===== config.mk =====
export PLATFORM = ihp-sg13g2
export DESIGN_NAME = pipe_hazard_ctrl_flat
export DESIGN_NICKNAME = d
export VERILOG_FILES = /design/src/rtl/hazard_pkg.sv /design/src/rtl/hazard_if.sv /design/src/rtl/haz_md_timer.sv /design/src/rtl/pipe_hazard_ctrl.sv /design/src/flat_wrapper.sv
export SDC_FILE = /design/constraint.sdc
export NUM_CORES = 1
export LEC_CHECK = 0
export BUFFER_PORTS_ARGS = -buffer_cell sg13g2_buf_2
export CAP_MARGIN = 40
export CORE_AREA = 18 18 81 84
export DETAILED_ROUTE_END_ITERATION = 7
export DIE_AREA = 0 0 99 102
export PLACE_DENSITY_LB_ADDON = 0.15
export SKIP_LAST_GASP = 1
export SYNTH_ARGS = -nofsm -noshare
export SYNTH_HDL_FRONTEND = slang
export SYNTH_HIERARCHICAL = 1
export SYNTH_SLANG_ARGS = --single-unit

===== constraint.sdc =====
create_clock -name clk -period 2.4 [get_ports clk]
set_input_delay 0.36 -clock clk [delete_from_list [all_inputs] [get_ports clk]]
set_output_delay 0.36 -clock clk [all_outputs]
set_load 0.02 [all_outputs]

===== src/rtl/hazard_pkg.sv =====
// Shared encodings and helpers for the pipeline hazard sequencer.
// Used by pipe_hazard_ctrl and haz_md_timer.
package hazard_pkg;

    typedef enum logic [1:0] {
        HZ_RUN     = 2'b00,
        HZ_MD_WAIT = 2'b01,
        HZ_MD_DONE = 2'b10
    } hzState_t;

    localparam logic [1:0] PCSEL_SEQ = 2'b00;
    localparam logic [4:0] REG_ZERO  = 5'd0;

    // Wide enough for the largest legal MULT/DIV latency (15).
    localparam int MD_CNT_W = 4;

    // A load in EX whose destination is read by the instruction in ID.
    function automatic logic loadUse(
        input logic       mem2r,
        input logic       regw,
        input logic [4:0] rd,
        input logic [4:0] rs,
        input logic [4:0] rt,
        input logic       usesRt
    );
        return mem2r & regw & (rd != REG_ZERO) &
               ((rd == rs) | (usesRt & (rd == rt)));
    endfunction

endpackage


===== src/rtl/hazard_if.sv =====
// Pipeline <-> hazard sequencer signal bundle. The pipeline side is the
// master (drives ID/EX decode info), the sequencer is the slave.
interface hazard_if #(
    parameter int CNT_W = 16
);
    logic [4:0]       id_rs;
    logic [4:0]       id_rt;
    logic             id_uses_rt;
    logic             id_md_start;
    logic             ex_mem2r;
    logic             ex_regw;
    logic [4:0]       ex_rd;
    logic [1:0]       ex_pcsel;

    logic             pc_stall;
    logic             ifid_stall;
    logic             ifid_flush;
    logic             idex_bubble;
    logic             md_busy;
    logic [1:0]       hz_state;
    logic [CNT_W-1:0] stall_cnt;
    logic [CNT_W-1:0] flush_cnt;

    modport master (
        output id_rs, id_rt, id_uses_rt, id_md_start,
        output ex_mem2r, ex_regw, ex_rd, ex_pcsel,
        input  pc_stall, ifid_stall, ifid_flush, idex_bubble,
        input  md_busy, hz_state, stall_cnt, flush_cnt
    );

    modport slave (
        input  id_rs, id_rt, id_uses_rt, id_md_start,
        input  ex_mem2r, ex_regw, ex_rd, ex_pcsel,
        output pc_stall, ifid_stall, ifid_flush, idex_bubble,
        output md_busy, hz_state, stall_cnt, flush_cnt
    );
endinterface


===== src/rtl/haz_md_timer.sv =====
// Loadable down-counter for MULT/DIV occupancy; done is high while the
// count sits at 1, i.e. during the last wait cycle.
module haz_md_timer
    import hazard_pkg::*;
#(
    parameter int W = MD_CNT_W
) (
    input  logic         clk,
    input  logic         rst,
    input  logic         load,
    input  logic         dec,
    input  logic         clr,
    input  logic [W-1:0] loadVal,
    output logic         done
);

    logic [W-1:0] cnt;

    // Abort clear beats a new load, which beats counting down.
    always_ff @(posedge clk or negedge rst) begin
        if (!rst) begin
            cnt <= '0;
        end else if (clr) begin
            cnt <= '0;
        end else if (load) begin
            cnt <= loadVal;
        end else if (dec && (cnt != '0)) begin
            cnt <= cnt - 1'b1;
        end
    end

    assign done = (cnt == W'(1));

endmodule


===== src/rtl/pipe_hazard_ctrl.sv =====
// Hazard sequencer: load-use stalls, redirect squash and MULT/DIV wait FSM.
// Define HAZ_PERF_CNT_EN to build the saturating stall/flush counters.
module pipe_hazard_ctrl
    import hazard_pkg::*;
#(
    parameter int MD_LAT = 4,
    parameter int CNT_W  = 16
) (
    input  logic     clk,
    input  logic     rst,
    hazard_if.slave  hz
);

    localparam logic [MD_CNT_W-1:0] MD_LOAD = MD_CNT_W'(MD_LAT - 1);

    hzState_t state;
    hzState_t nextState;

    logic lu;
    logic redirect;
    logic tmrLoad;
    logic tmrDec;
    logic tmrClr;
    logic tmrDone;

    logic pcStall;
    logic ifidStall;
    logic ifidFlush;
    logic idexBubble;
    logic mdBusy;

    assign lu       = loadUse(hz.ex_mem2r, hz.ex_regw, hz.ex_rd,
                              hz.id_rs, hz.id_rt, hz.id_uses_rt);
    assign redirect = (hz.ex_pcsel != PCSEL_SEQ);

    haz_md_timer #(
        .W       (MD_CNT_W)
    ) u_md_timer (
        .clk     (clk),
        .rst     (rst),
        .load    (tmrLoad),
        .dec     (tmrDec),
        .clr     (tmrClr),
        .loadVal (MD_LOAD),
        .done    (tmrDone)
    );

    always_ff @(posedge clk or negedge rst) begin
        if (!rst) begin
            state <= HZ_RUN;
        end else begin
            state <= nextState;
        end
    end

    // Controls are combinational so they act in the cycle the hazard is seen;
    // holding rst low forces every control low regardless of the inputs.
    always_comb begin
        nextState  = state;
        pcStall    = 1'b0;
        ifidStall  = 1'b0;
        ifidFlush  = 1'b0;
        idexBubble = 1'b0;
        mdBusy     = 1'b0;
        tmrLoad    = 1'b0;
        tmrDec     = 1'b0;
        tmrClr     = 1'b0;
        if (rst) begin
            case (state)
                HZ_RUN: begin
                    if (redirect) begin
                        ifidFlush  = 1'b1;
                        idexBubble = 1'b1;
                    end else if (lu) begin
                        pcStall    = 1'b1;
                        ifidStall  = 1'b1;
                        idexBubble = 1'b1;
                    end else if (hz.id_md_start) begin
                        nextState = HZ_MD_WAIT;
                        tmrLoad   = 1'b1;
                    end
                end
                HZ_MD_WAIT: begin
                    mdBusy = 1'b1;
                    if (redirect) begin
                        ifidFlush  = 1'b1;
                        idexBubble = 1'b1;
                        tmrClr     = 1'b1;
                        nextState  = HZ_RUN;
                    end else begin
                        pcStall    = 1'b1;
                        ifidStall  = 1'b1;
                        idexBubble = 1'b1;
                        tmrDec     = 1'b1;
                        if (tmrDone) begin
                            nextState = HZ_MD_DONE;
                        end
                    end
                end
                HZ_MD_DONE: begin
                    // The MULT/DIV issues now; a new one must pass through RUN first.
                    mdBusy    = 1'b1;
                    nextState = HZ_RUN;
                    if (redirect) begin
                        ifidFlush  = 1'b1;
                        idexBubble = 1'b1;
                        tmrClr     = 1'b1;
                    end else if (lu) begin
                        pcStall    = 1'b1;
                        ifidStall  = 1'b1;
                        idexBubble = 1'b1;
                    end
                end
                default: begin
                    nextState = HZ_RUN;
                    tmrClr    = 1'b1;
                end
            endcase
        end
    end

    assign hz.pc_stall    = pcStall;
    assign hz.ifid_stall  = ifidStall;
    assign hz.ifid_flush  = ifidFlush;
    assign hz.idex_bubble = idexBubble;
    assign hz.md_busy     = mdBusy;
    assign hz.hz_state    = state;

`ifdef HAZ_PERF_CNT_EN
    logic [CNT_W-1:0] stallCnt;
    logic [CNT_W-1:0] flushCnt;

    // Saturate at all-ones; only rst clears them.
    always_ff @(posedge clk or negedge rst) begin
        if (!rst) begin
            stallCnt <= '0;
            flushCnt <= '0;
        end else begin
            if (pcStall && (stallCnt != '1)) begin
                stallCnt <= stallCnt + 1'b1;
            end
            if (ifidFlush && (flushCnt != '1)) begin
                flushCnt <= flushCnt + 1'b1;
            end
        end
    end

    assign hz.stall_cnt = stallCnt;
    assign hz.flush_cnt = flushCnt;
`else
    assign hz.stall_cnt = {CNT_W{1'b0}};
    assign hz.flush_cnt = {CNT_W{1'b0}};
`endif

endmodule


===== src/flat_wrapper.sv =====
// flat-port wrapper written by rule: the top's interface ports become plain ports
module pipe_hazard_ctrl_flat import hazard_pkg::*;
#(
    parameter int MD_LAT = 4,
    parameter int CNT_W  = 16
)
  (clk, rst, hz_id_rs, hz_id_rt, hz_id_uses_rt, hz_id_md_start, hz_ex_mem2r, hz_ex_regw, hz_ex_rd, hz_ex_pcsel, hz_pc_stall, hz_ifid_stall, hz_ifid_flush, hz_idex_bubble, hz_md_busy, hz_hz_state, hz_stall_cnt, hz_flush_cnt);
  hazard_if #(.CNT_W(CNT_W)) hz_i ();
  input  logic clk;
  input  logic rst;
  input wire logic [$bits(hz_i.id_rs)-1:0] hz_id_rs;
  input wire logic [$bits(hz_i.id_rt)-1:0] hz_id_rt;
  input wire logic [$bits(hz_i.id_uses_rt)-1:0] hz_id_uses_rt;
  input wire logic [$bits(hz_i.id_md_start)-1:0] hz_id_md_start;
  input wire logic [$bits(hz_i.ex_mem2r)-1:0] hz_ex_mem2r;
  input wire logic [$bits(hz_i.ex_regw)-1:0] hz_ex_regw;
  input wire logic [$bits(hz_i.ex_rd)-1:0] hz_ex_rd;
  input wire logic [$bits(hz_i.ex_pcsel)-1:0] hz_ex_pcsel;
  output wire logic [$bits(hz_i.pc_stall)-1:0] hz_pc_stall;
  output wire logic [$bits(hz_i.ifid_stall)-1:0] hz_ifid_stall;
  output wire logic [$bits(hz_i.ifid_flush)-1:0] hz_ifid_flush;
  output wire logic [$bits(hz_i.idex_bubble)-1:0] hz_idex_bubble;
  output wire logic [$bits(hz_i.md_busy)-1:0] hz_md_busy;
  output wire logic [$bits(hz_i.hz_state)-1:0] hz_hz_state;
  output wire logic [$bits(hz_i.stall_cnt)-1:0] hz_stall_cnt;
  output wire logic [$bits(hz_i.flush_cnt)-1:0] hz_flush_cnt;
  assign hz_i.id_rs = hz_id_rs;
  assign hz_i.id_rt = hz_id_rt;
  assign hz_i.id_uses_rt = hz_id_uses_rt;
  assign hz_i.id_md_start = hz_id_md_start;
  assign hz_i.ex_mem2r = hz_ex_mem2r;
  assign hz_i.ex_regw = hz_ex_regw;
  assign hz_i.ex_rd = hz_ex_rd;
  assign hz_i.ex_pcsel = hz_ex_pcsel;
  assign hz_pc_stall = hz_i.pc_stall;
  assign hz_ifid_stall = hz_i.ifid_stall;
  assign hz_ifid_flush = hz_i.ifid_flush;
  assign hz_idex_bubble = hz_i.idex_bubble;
  assign hz_md_busy = hz_i.md_busy;
  assign hz_hz_state = hz_i.hz_state;
  assign hz_stall_cnt = hz_i.stall_cnt;
  assign hz_flush_cnt = hz_i.flush_cnt;
  pipe_hazard_ctrl #(.MD_LAT(MD_LAT), .CNT_W(CNT_W)) u_core (.clk(clk), .rst(rst), .hz(hz_i));
endmodule

==> out/qor.txt, run 1 <==
Tap Cells: 0
cell count after synthesis: 111
worst slack at placement: 0.873 ns
compound-gate portion of the synthesized area: 11.6%
Max-Cap Viols: 0
Routed Antenna Nets: 0
# fillers: 283
Final min period: 1.50 ns
Final Max Tran Viols: 0
Psw: 97.4 uW
Initial DRC Count: 37
simple-gate share of the synthesized area: 30.0%
vias in the first global route: 716
CP Buf/Inv Count: 2
Clock Skew: 0.000978 ns
DPL Wire Length: 2760 um
post-synthesis xor/xnor area fraction: 12.6%
Unique masters post-synth: 26
initial antenna violation count: 0
# port buffers: 29
sequential element share of the synthesized area: 23.2%
most frequent cells in the layout: tielo, buf_2, xor2_1, inv_1, dfrbpq_1
peak supply drop: 0.000460 V
die height: 102 um
commonest non-fill, non-tap cell in the layout: tielo
sequential share of power: 54.1%
worst-skew pair later-pin latency: 0.14 ns
synth top area cells: dfrbpq_1, buf_1, xor2_1
arrival time at the worst endpoint: 1.14 ns
worst path required time: 2.04 ns
fin util: 39.4%
top cell type's share of synthesized area: 23.2%
die width: 99 um
synthesis-stage register bit count: 6
post-cts resize count: 0
max incr delay on CP: 0.15 ns
Detailed Routing Iterations Pass 1: 4
Worst path top cell family by delay: simple AND/OR/NAND/NOR gates
mean routed wirelength per cell: 21.4 um
Rows: 17
TritonCTS clock tree: built
max-fanout violation count: 0
pwr dens: 211 mW/mm2
WL final: 3120 um
outcome: finished, final reports clean
gr usage total: 4.34%
Area Growth Syn to Fin: 24.6%
Final Wtd Congestion: 0.612
via/cell ratio: 4.40
fin crit share: 62.4%
CTS clock-pin slew for the worst setup and hold paths: 0.04 ns
count of final hold-check violations: 0
largest net degree at the start of global routing: 8
Ys Warns: 5
worst path cell trace: buf_2 > xor2_1 > nor4_2 > a22oi_1 > or2_1 > a21oi_1 > buf_2
slew margin rel.: 90.2%
Clk pwr share: 14.3%
# nets final: 171
core box area: 0.00401 mm2
top fanout value on the critical path: 3
wire length of the first global-routing pass: 4640 um
clk buf depth: 2
ANT cells: 0
# hold bufs at CTS: 0
Critical Path End Type: output port
sw frac: 29.3%
Slowest cell on crit path: nor4_2
Final WS setup: 0.901 ns
boundary pin count: 62
share of cells above drive strength 1: 24.0%
htree depth: 1
Mapped Area: 0.00127 mm2
grt ovf: 0
largest area contributor in the netlist: dfrbpq_1
Worst Hold Class: register to register
unrepaired setup endpoints after global routing: false
setup_tns: 0 ns
Slew @ Worst Pin: 0.246 ns
Vias: 642
Internal Power: 235 uW
syn_area_per_cell: 11.4 um2
combinational share of power: 31.6%
largest family of logic cells by synthesized area: simple AND/OR/NAND/NOR gates
Worst path most repeated cell: buf_2
Max Freq: 667 MHz
initial core utilization: 31.6%
Die ar.: 0.0101 mm2
postcts setup bufs: 0
Leak: 0.153 uW
drt drc: 0
Root Driver: buf_2
total CTS buffers: 3
Hold Slack: 0.332 ns
mux share of post-synthesis cell area: 0%
crit path kind: input pin to output port
startpoint types: input pin
clock tree sinks: 6
# setup viols final: 0
## metal layers
layer	wire length [um]	GRT usage, %
Metal5	0	0
Metal2	1610	10.4
Metal3	1480	7.25
Metal4	27	0
## cells by family (layout without fill, tap and decap cells)
kind of cell / after synthesis / in the layout
other: 2 / 36
buffers and inverters: 39 / 40
and+or+nand+nor: 39 / 39
AOI/OAI and AO/OA: 14 / 14
xor gates and xnor gates: 11 / 11
DFF: 6 / 6
## flip-flops by register name, indices dropped and copies added, names as in the netlist
name and cells:
u_core/u_md_timer/cnt 4, u_core/hz.hz_state 2
## final cells by class
class                      instances  area [um2]  area share, %
multi-input combinational         64         688           43.5
sequential                         6         294           18.6
tie                               36         261           16.5
timing repair buffer              31         278           17.6
clock buffer                       3        27.2           1.72
inverter                           6        32.7           2.07
## cell usage after synthesis (all sizes together)
| master | number |
|---|---|
| nand2b | 4 |
| a21oi | 5 |
| nand2 | 2 |
| nor2 | 5 |
| a221oi | 2 |
| buf | 33 |
| tielo | 1 |
| tiehi | 1 |
| and2 | 5 |
| nor3 | 6 |
| a22oi | 1 |
| o21ai | 4 |
| nand3b | 1 |
| nand3 | 2 |
| nor4 | 4 |
| or2 | 4 |
| inv | 6 |
| nor2b | 4 |
| a21o | 2 |
| and3 | 2 |
| xor2 | 10 |
| dfrbpq | 6 |
| xnor2 | 1 |
## metrics by stage
stage                     total power [uW]  instance area (um2)  cells
after floorplan                        261                 1520    145
after global placement                 283                 1550    143
after detailed placement               284                 1550    143
after CTS                              332                 1580    146
after global routing                   354                 1580    146
final                                  333                 1580    146
## worst min-delay path, delay by kind of cell (launching register included)
kind | cells | cell delay [ns]
AND/OR/NAND/NOR | 1 | 0.05
flip-flops | 1 | 0.20
AO/OA/AOI/OAI | 1 | 0.05
## power by group through the flow
stage	combinational (uW)	clock [uW]	sequential, uW
after floorplan	83.8	0	178
after global placement	102	0	181
after detailed placement	103	0	181
after CTS	103	49.5	180
after global routing	115	56.3	183
final	105	47.5	180
## path summary, 6_finish.rpt
check	to	slack (ns)	cells after the start	startpoint
max in group asynchronous	u_core/u_md_timer/cnt[3]$_DFFE_PN0P_	1.75	2	rst
min	u_core/u_md_timer/cnt[3]$_DFFE_PN0P_	0.33	2	u_core/u_md_timer/cnt[3]$_DFFE_PN0P_
max	hz_idex_bubble	0.90	7	hz_ex_rd[3]
max reg2reg	u_core/u_md_timer/cnt[2]$_DFFE_PN0P_	1.08	7	u_core/hz.hz_state[1]$_DFFE_PN0P_
min reg2reg	u_core/u_md_timer/cnt[3]$_DFFE_PN0P_	0.33	2	u_core/u_md_timer/cnt[3]$_DFFE_PN0P_
min in group asynchronous	u_core/u_md_timer/cnt[1]$_DFFE_PN0P_	0.44	1	rst
Power figures use the tool's default switching activity.
==> inputs of run 2 (changes only) <==
==> constraint.sdc (replaced) <==
create_clock -name clk -period 1.25 [get_ports clk]
set_input_delay 0.1875 -clock clk [delete_from_list [all_inputs] [get_ports clk]]
set_output_delay 0.1875 -clock clk [all_outputs]
set_load 0.02 [all_outputs]
==> run 2 against run 1 <==
  * Clock power increased by 88%
  * Worst setup slack worse by 0.84 ns
  * Design area rose by 9.2%
  * Wire length increased by 2.1%
  * Die area unchanged
  * Sequential share of layout area down 1.6 points
  * Critical path depth rose by 2
  * Hold slack lost 0.0063 ns
  * First-iteration DRC count increased by 43%
  * Combinational power is 110% higher
  * Critical path type is now input pin to register
  * Critical endpoint is now u_core/u_md_timer/cnt[1]$_DFFE_PN0P_
  * Largest power group unchanged
  * Highest routed layer unchanged
==> out/qor.txt, run 2 (synthesis gave the netlist of run 1 again) <==
count of final hold-check violations: 0 (unchanged)
# hold bufs at CTS: 0 (unchanged)
Clock Skew: 0.00264 ns (+0.00166 ns)
combinational share of power: 33.4% (+1.8 points)
# port buffers: 29 (unchanged)
Rows: 17 (unchanged)
worst path required time: 1.26 ns (-0.78 ns)
share of cells above drive strength 1: 25.5% (+1.5 points)
Tap Cells: 0 (unchanged)
vias in the first global route: 734 (+2.5%)
GRT Max-Usage Layer: Metal2
Max-Cap Viols: 0 (unchanged)
clock tree sinks: 6 (unchanged)
Psw: 188 uW (+93%)
clk buf depth: 2 (unchanged)
Metal4 usage: 0% (unchanged)
fin crit share: 95.4%
worst-skew pair later-pin latency: 0.14 ns (about the same)
core box area: 0.00401 mm2 (unchanged)
placed cell count: 151 (+5.6%)
crit path kind: input pin to register
htree depth: 1 (unchanged)
sequential share of power: 52.9% (-1.2 points)
outcome: finished, final reports clean
die width: 99 um (unchanged)
Vias: 667 (+3.9%)
Root Driver: buf_2
arrival time at the worst endpoint: 1.20 ns (+0.06 ns)
Final WS setup: 0.0573 ns (-0.844 ns)
via/cell ratio: 4.36 (-0.86%)
fin cells: 153 (+4.8%)
initial core utilization: 31.6% (unchanged)
Initial DRC Count: 53 (+43%)
Top reg by flops: u_core/u_md_timer/cnt
Final Max Tran Viols: 0 (unchanged)
commonest non-fill, non-tap cell in the layout: tielo
grt ovf: 0 (unchanged)
Final Wtd Congestion: 0.616 (+0.70%)
setup_tns: 0 ns (unchanged)
worst slack at placement: -0.0171 ns (-0.890 ns)
sw frac: 28.8% (-0.44 points)
Slew @ Worst Pin: 0.198 ns (-0.0481 ns)
pwr dens: 378 mW/mm2 (+79%)
Area Growth Syn to Fin: 36.1%
Critical Path End Type: register
WL final: 3190 um (+2.1%)
drt drc: 0 (unchanged)
Final min period: 1.19 ns
Internal Power: 464 uW (+97%)
Leak: 0.149 uW (-2.9%)
TritonCTS clock tree: built
Largest register FFs: 4 (unchanged)
boundary pin count: 62 (unchanged)
CTS clock-pin slew for the worst setup and hold paths: 0.04 ns (about the same)
ANT cells: 0 (unchanged)
max-fanout violation count: 0 (unchanged)
Post-Place Cell Area: 0.00161 mm2 (+3.9%)
Clk pwr share: 13.7% (-0.6 points)
fin util: 43.0% (+3.6 points)
Metal2 usage: 9.83% (-0.56 points)
postcts setup bufs: 0 (unchanged)
Max Freq: 838 MHz
Worst Hold Class: input pin to register
slew margin rel.: 92.1% (+1.9 points)
Detailed Routing Iterations Pass 1: 4 (unchanged)
total CTS buffers: 3 (unchanged)
initial antenna violation count: 0 (unchanged)
# nets final: 178 (+4.1%)
Design Area, Final: 0.00173 mm2 (+9.2%)
startpoint types: input pin
top fanout value on the critical path: 5 (+2)
# setup viols final: 0 (unchanged)
largest net degree at the start of global routing: 9 (+1)
mean routed wirelength per cell: 20.8 um (-2.6%)
die height: 102 um (unchanged)
wire length of the first global-routing pass: 4590 um (-1.1%)
gr usage total: 4.26% (-0.083 points)
peak supply drop: 0.00157 V (+240%)
Routed Antenna Nets: 0 (unchanged)
most frequent cells in the layout: tielo, buf_2, xor2_1, buf_1
Metal3 usage: 7.40% (+0.15 points)
DPL Wire Length: 2800 um (+1.7%)
Die ar.: 0.0101 mm2 (unchanged)
post-cts resize count: 0 (unchanged)
[run 2: changes by cell type in the layout (fill, tap and decap cells not counted)]
cell     before  now
a21oi_2       0    1
nor3_1        5    3
buf_1         2    8
nor3_2        1    3
a21oi_1       5    4
buf_2        32   28
buf_8         0    5
[run 2: final timing paths]
kind / from / end / slack, ns / cells after the start
min reg2reg: u_core/u_md_timer/cnt[3]$_DFFE_PN0P_ / u_core/u_md_timer/cnt[3]$_DFFE_PN0P_ / 0.33 / 2
min: hz_id_md_start / u_core/hz.hz_state[0]$_DFFE_PN0P_ / 0.33 / 3
max reg2reg: u_core/hz.hz_state[1]$_DFFE_PN0P_ / u_core/u_md_timer/cnt[1]$_DFFE_PN0P_ / 0.24 / 6
max: hz_ex_rd[2] / u_core/u_md_timer/cnt[1]$_DFFE_PN0P_ / 0.06 / 9
max in group asynchronous: rst / u_core/hz.hz_state[1]$_DFFE_PN0P_ / 0.66 / 3
min in group asynchronous: rst / u_core/u_md_timer/cnt[3]$_DFFE_PN0P_ / 0.37 / 2
[run 2: layout make-up]
type                    count  area [um2]
inverters                   6        32.7
tie cells                  36         261
multi-input cells          64         708
clock buffers               3        27.2
fillers                   265        2280
repair buffers             38         403
flip-flops and latches      6         294
[run 2: layer usage]
layer   vias to the layer above  routed length (um)
Metal5                        -                   0
Metal4                        0                   8
Metal3                        2                1490
Metal2                      279                1690
Metal1                      386                   -
[run 2: through the flow]
stage | hold WS [ns] | total power, uW
4_1_cts | 0.324 | 637
2_1_floorplan | 0.285 | 502
3_3_place_gp | 0.317 | 548
5_1_grt | 0.322 | 692
3_5_place_dp | 0.315 | 549
6_report | 0.326 | 652
[run 2: power by group through the flow]
stage	Clock, uW	Sequential (uW)	Combinational, uW
after floorplan	0	341	161
after global placement	0	348	200
after detailed placement	0	347	202
after CTS	90.6	344	202
after global routing	98.8	351	242
final	89.2	345	218
[run 2: critical path, stage by stage]
cell and delay [ns]:
buf_2 0.08, nor4_1 0.21, nand2b_1 0.10, nand3_1 0.08, or2_1 0.12, and2_1 0.12
buf_2 0.11, a21oi_1 0.04, a221oi_1 0.14
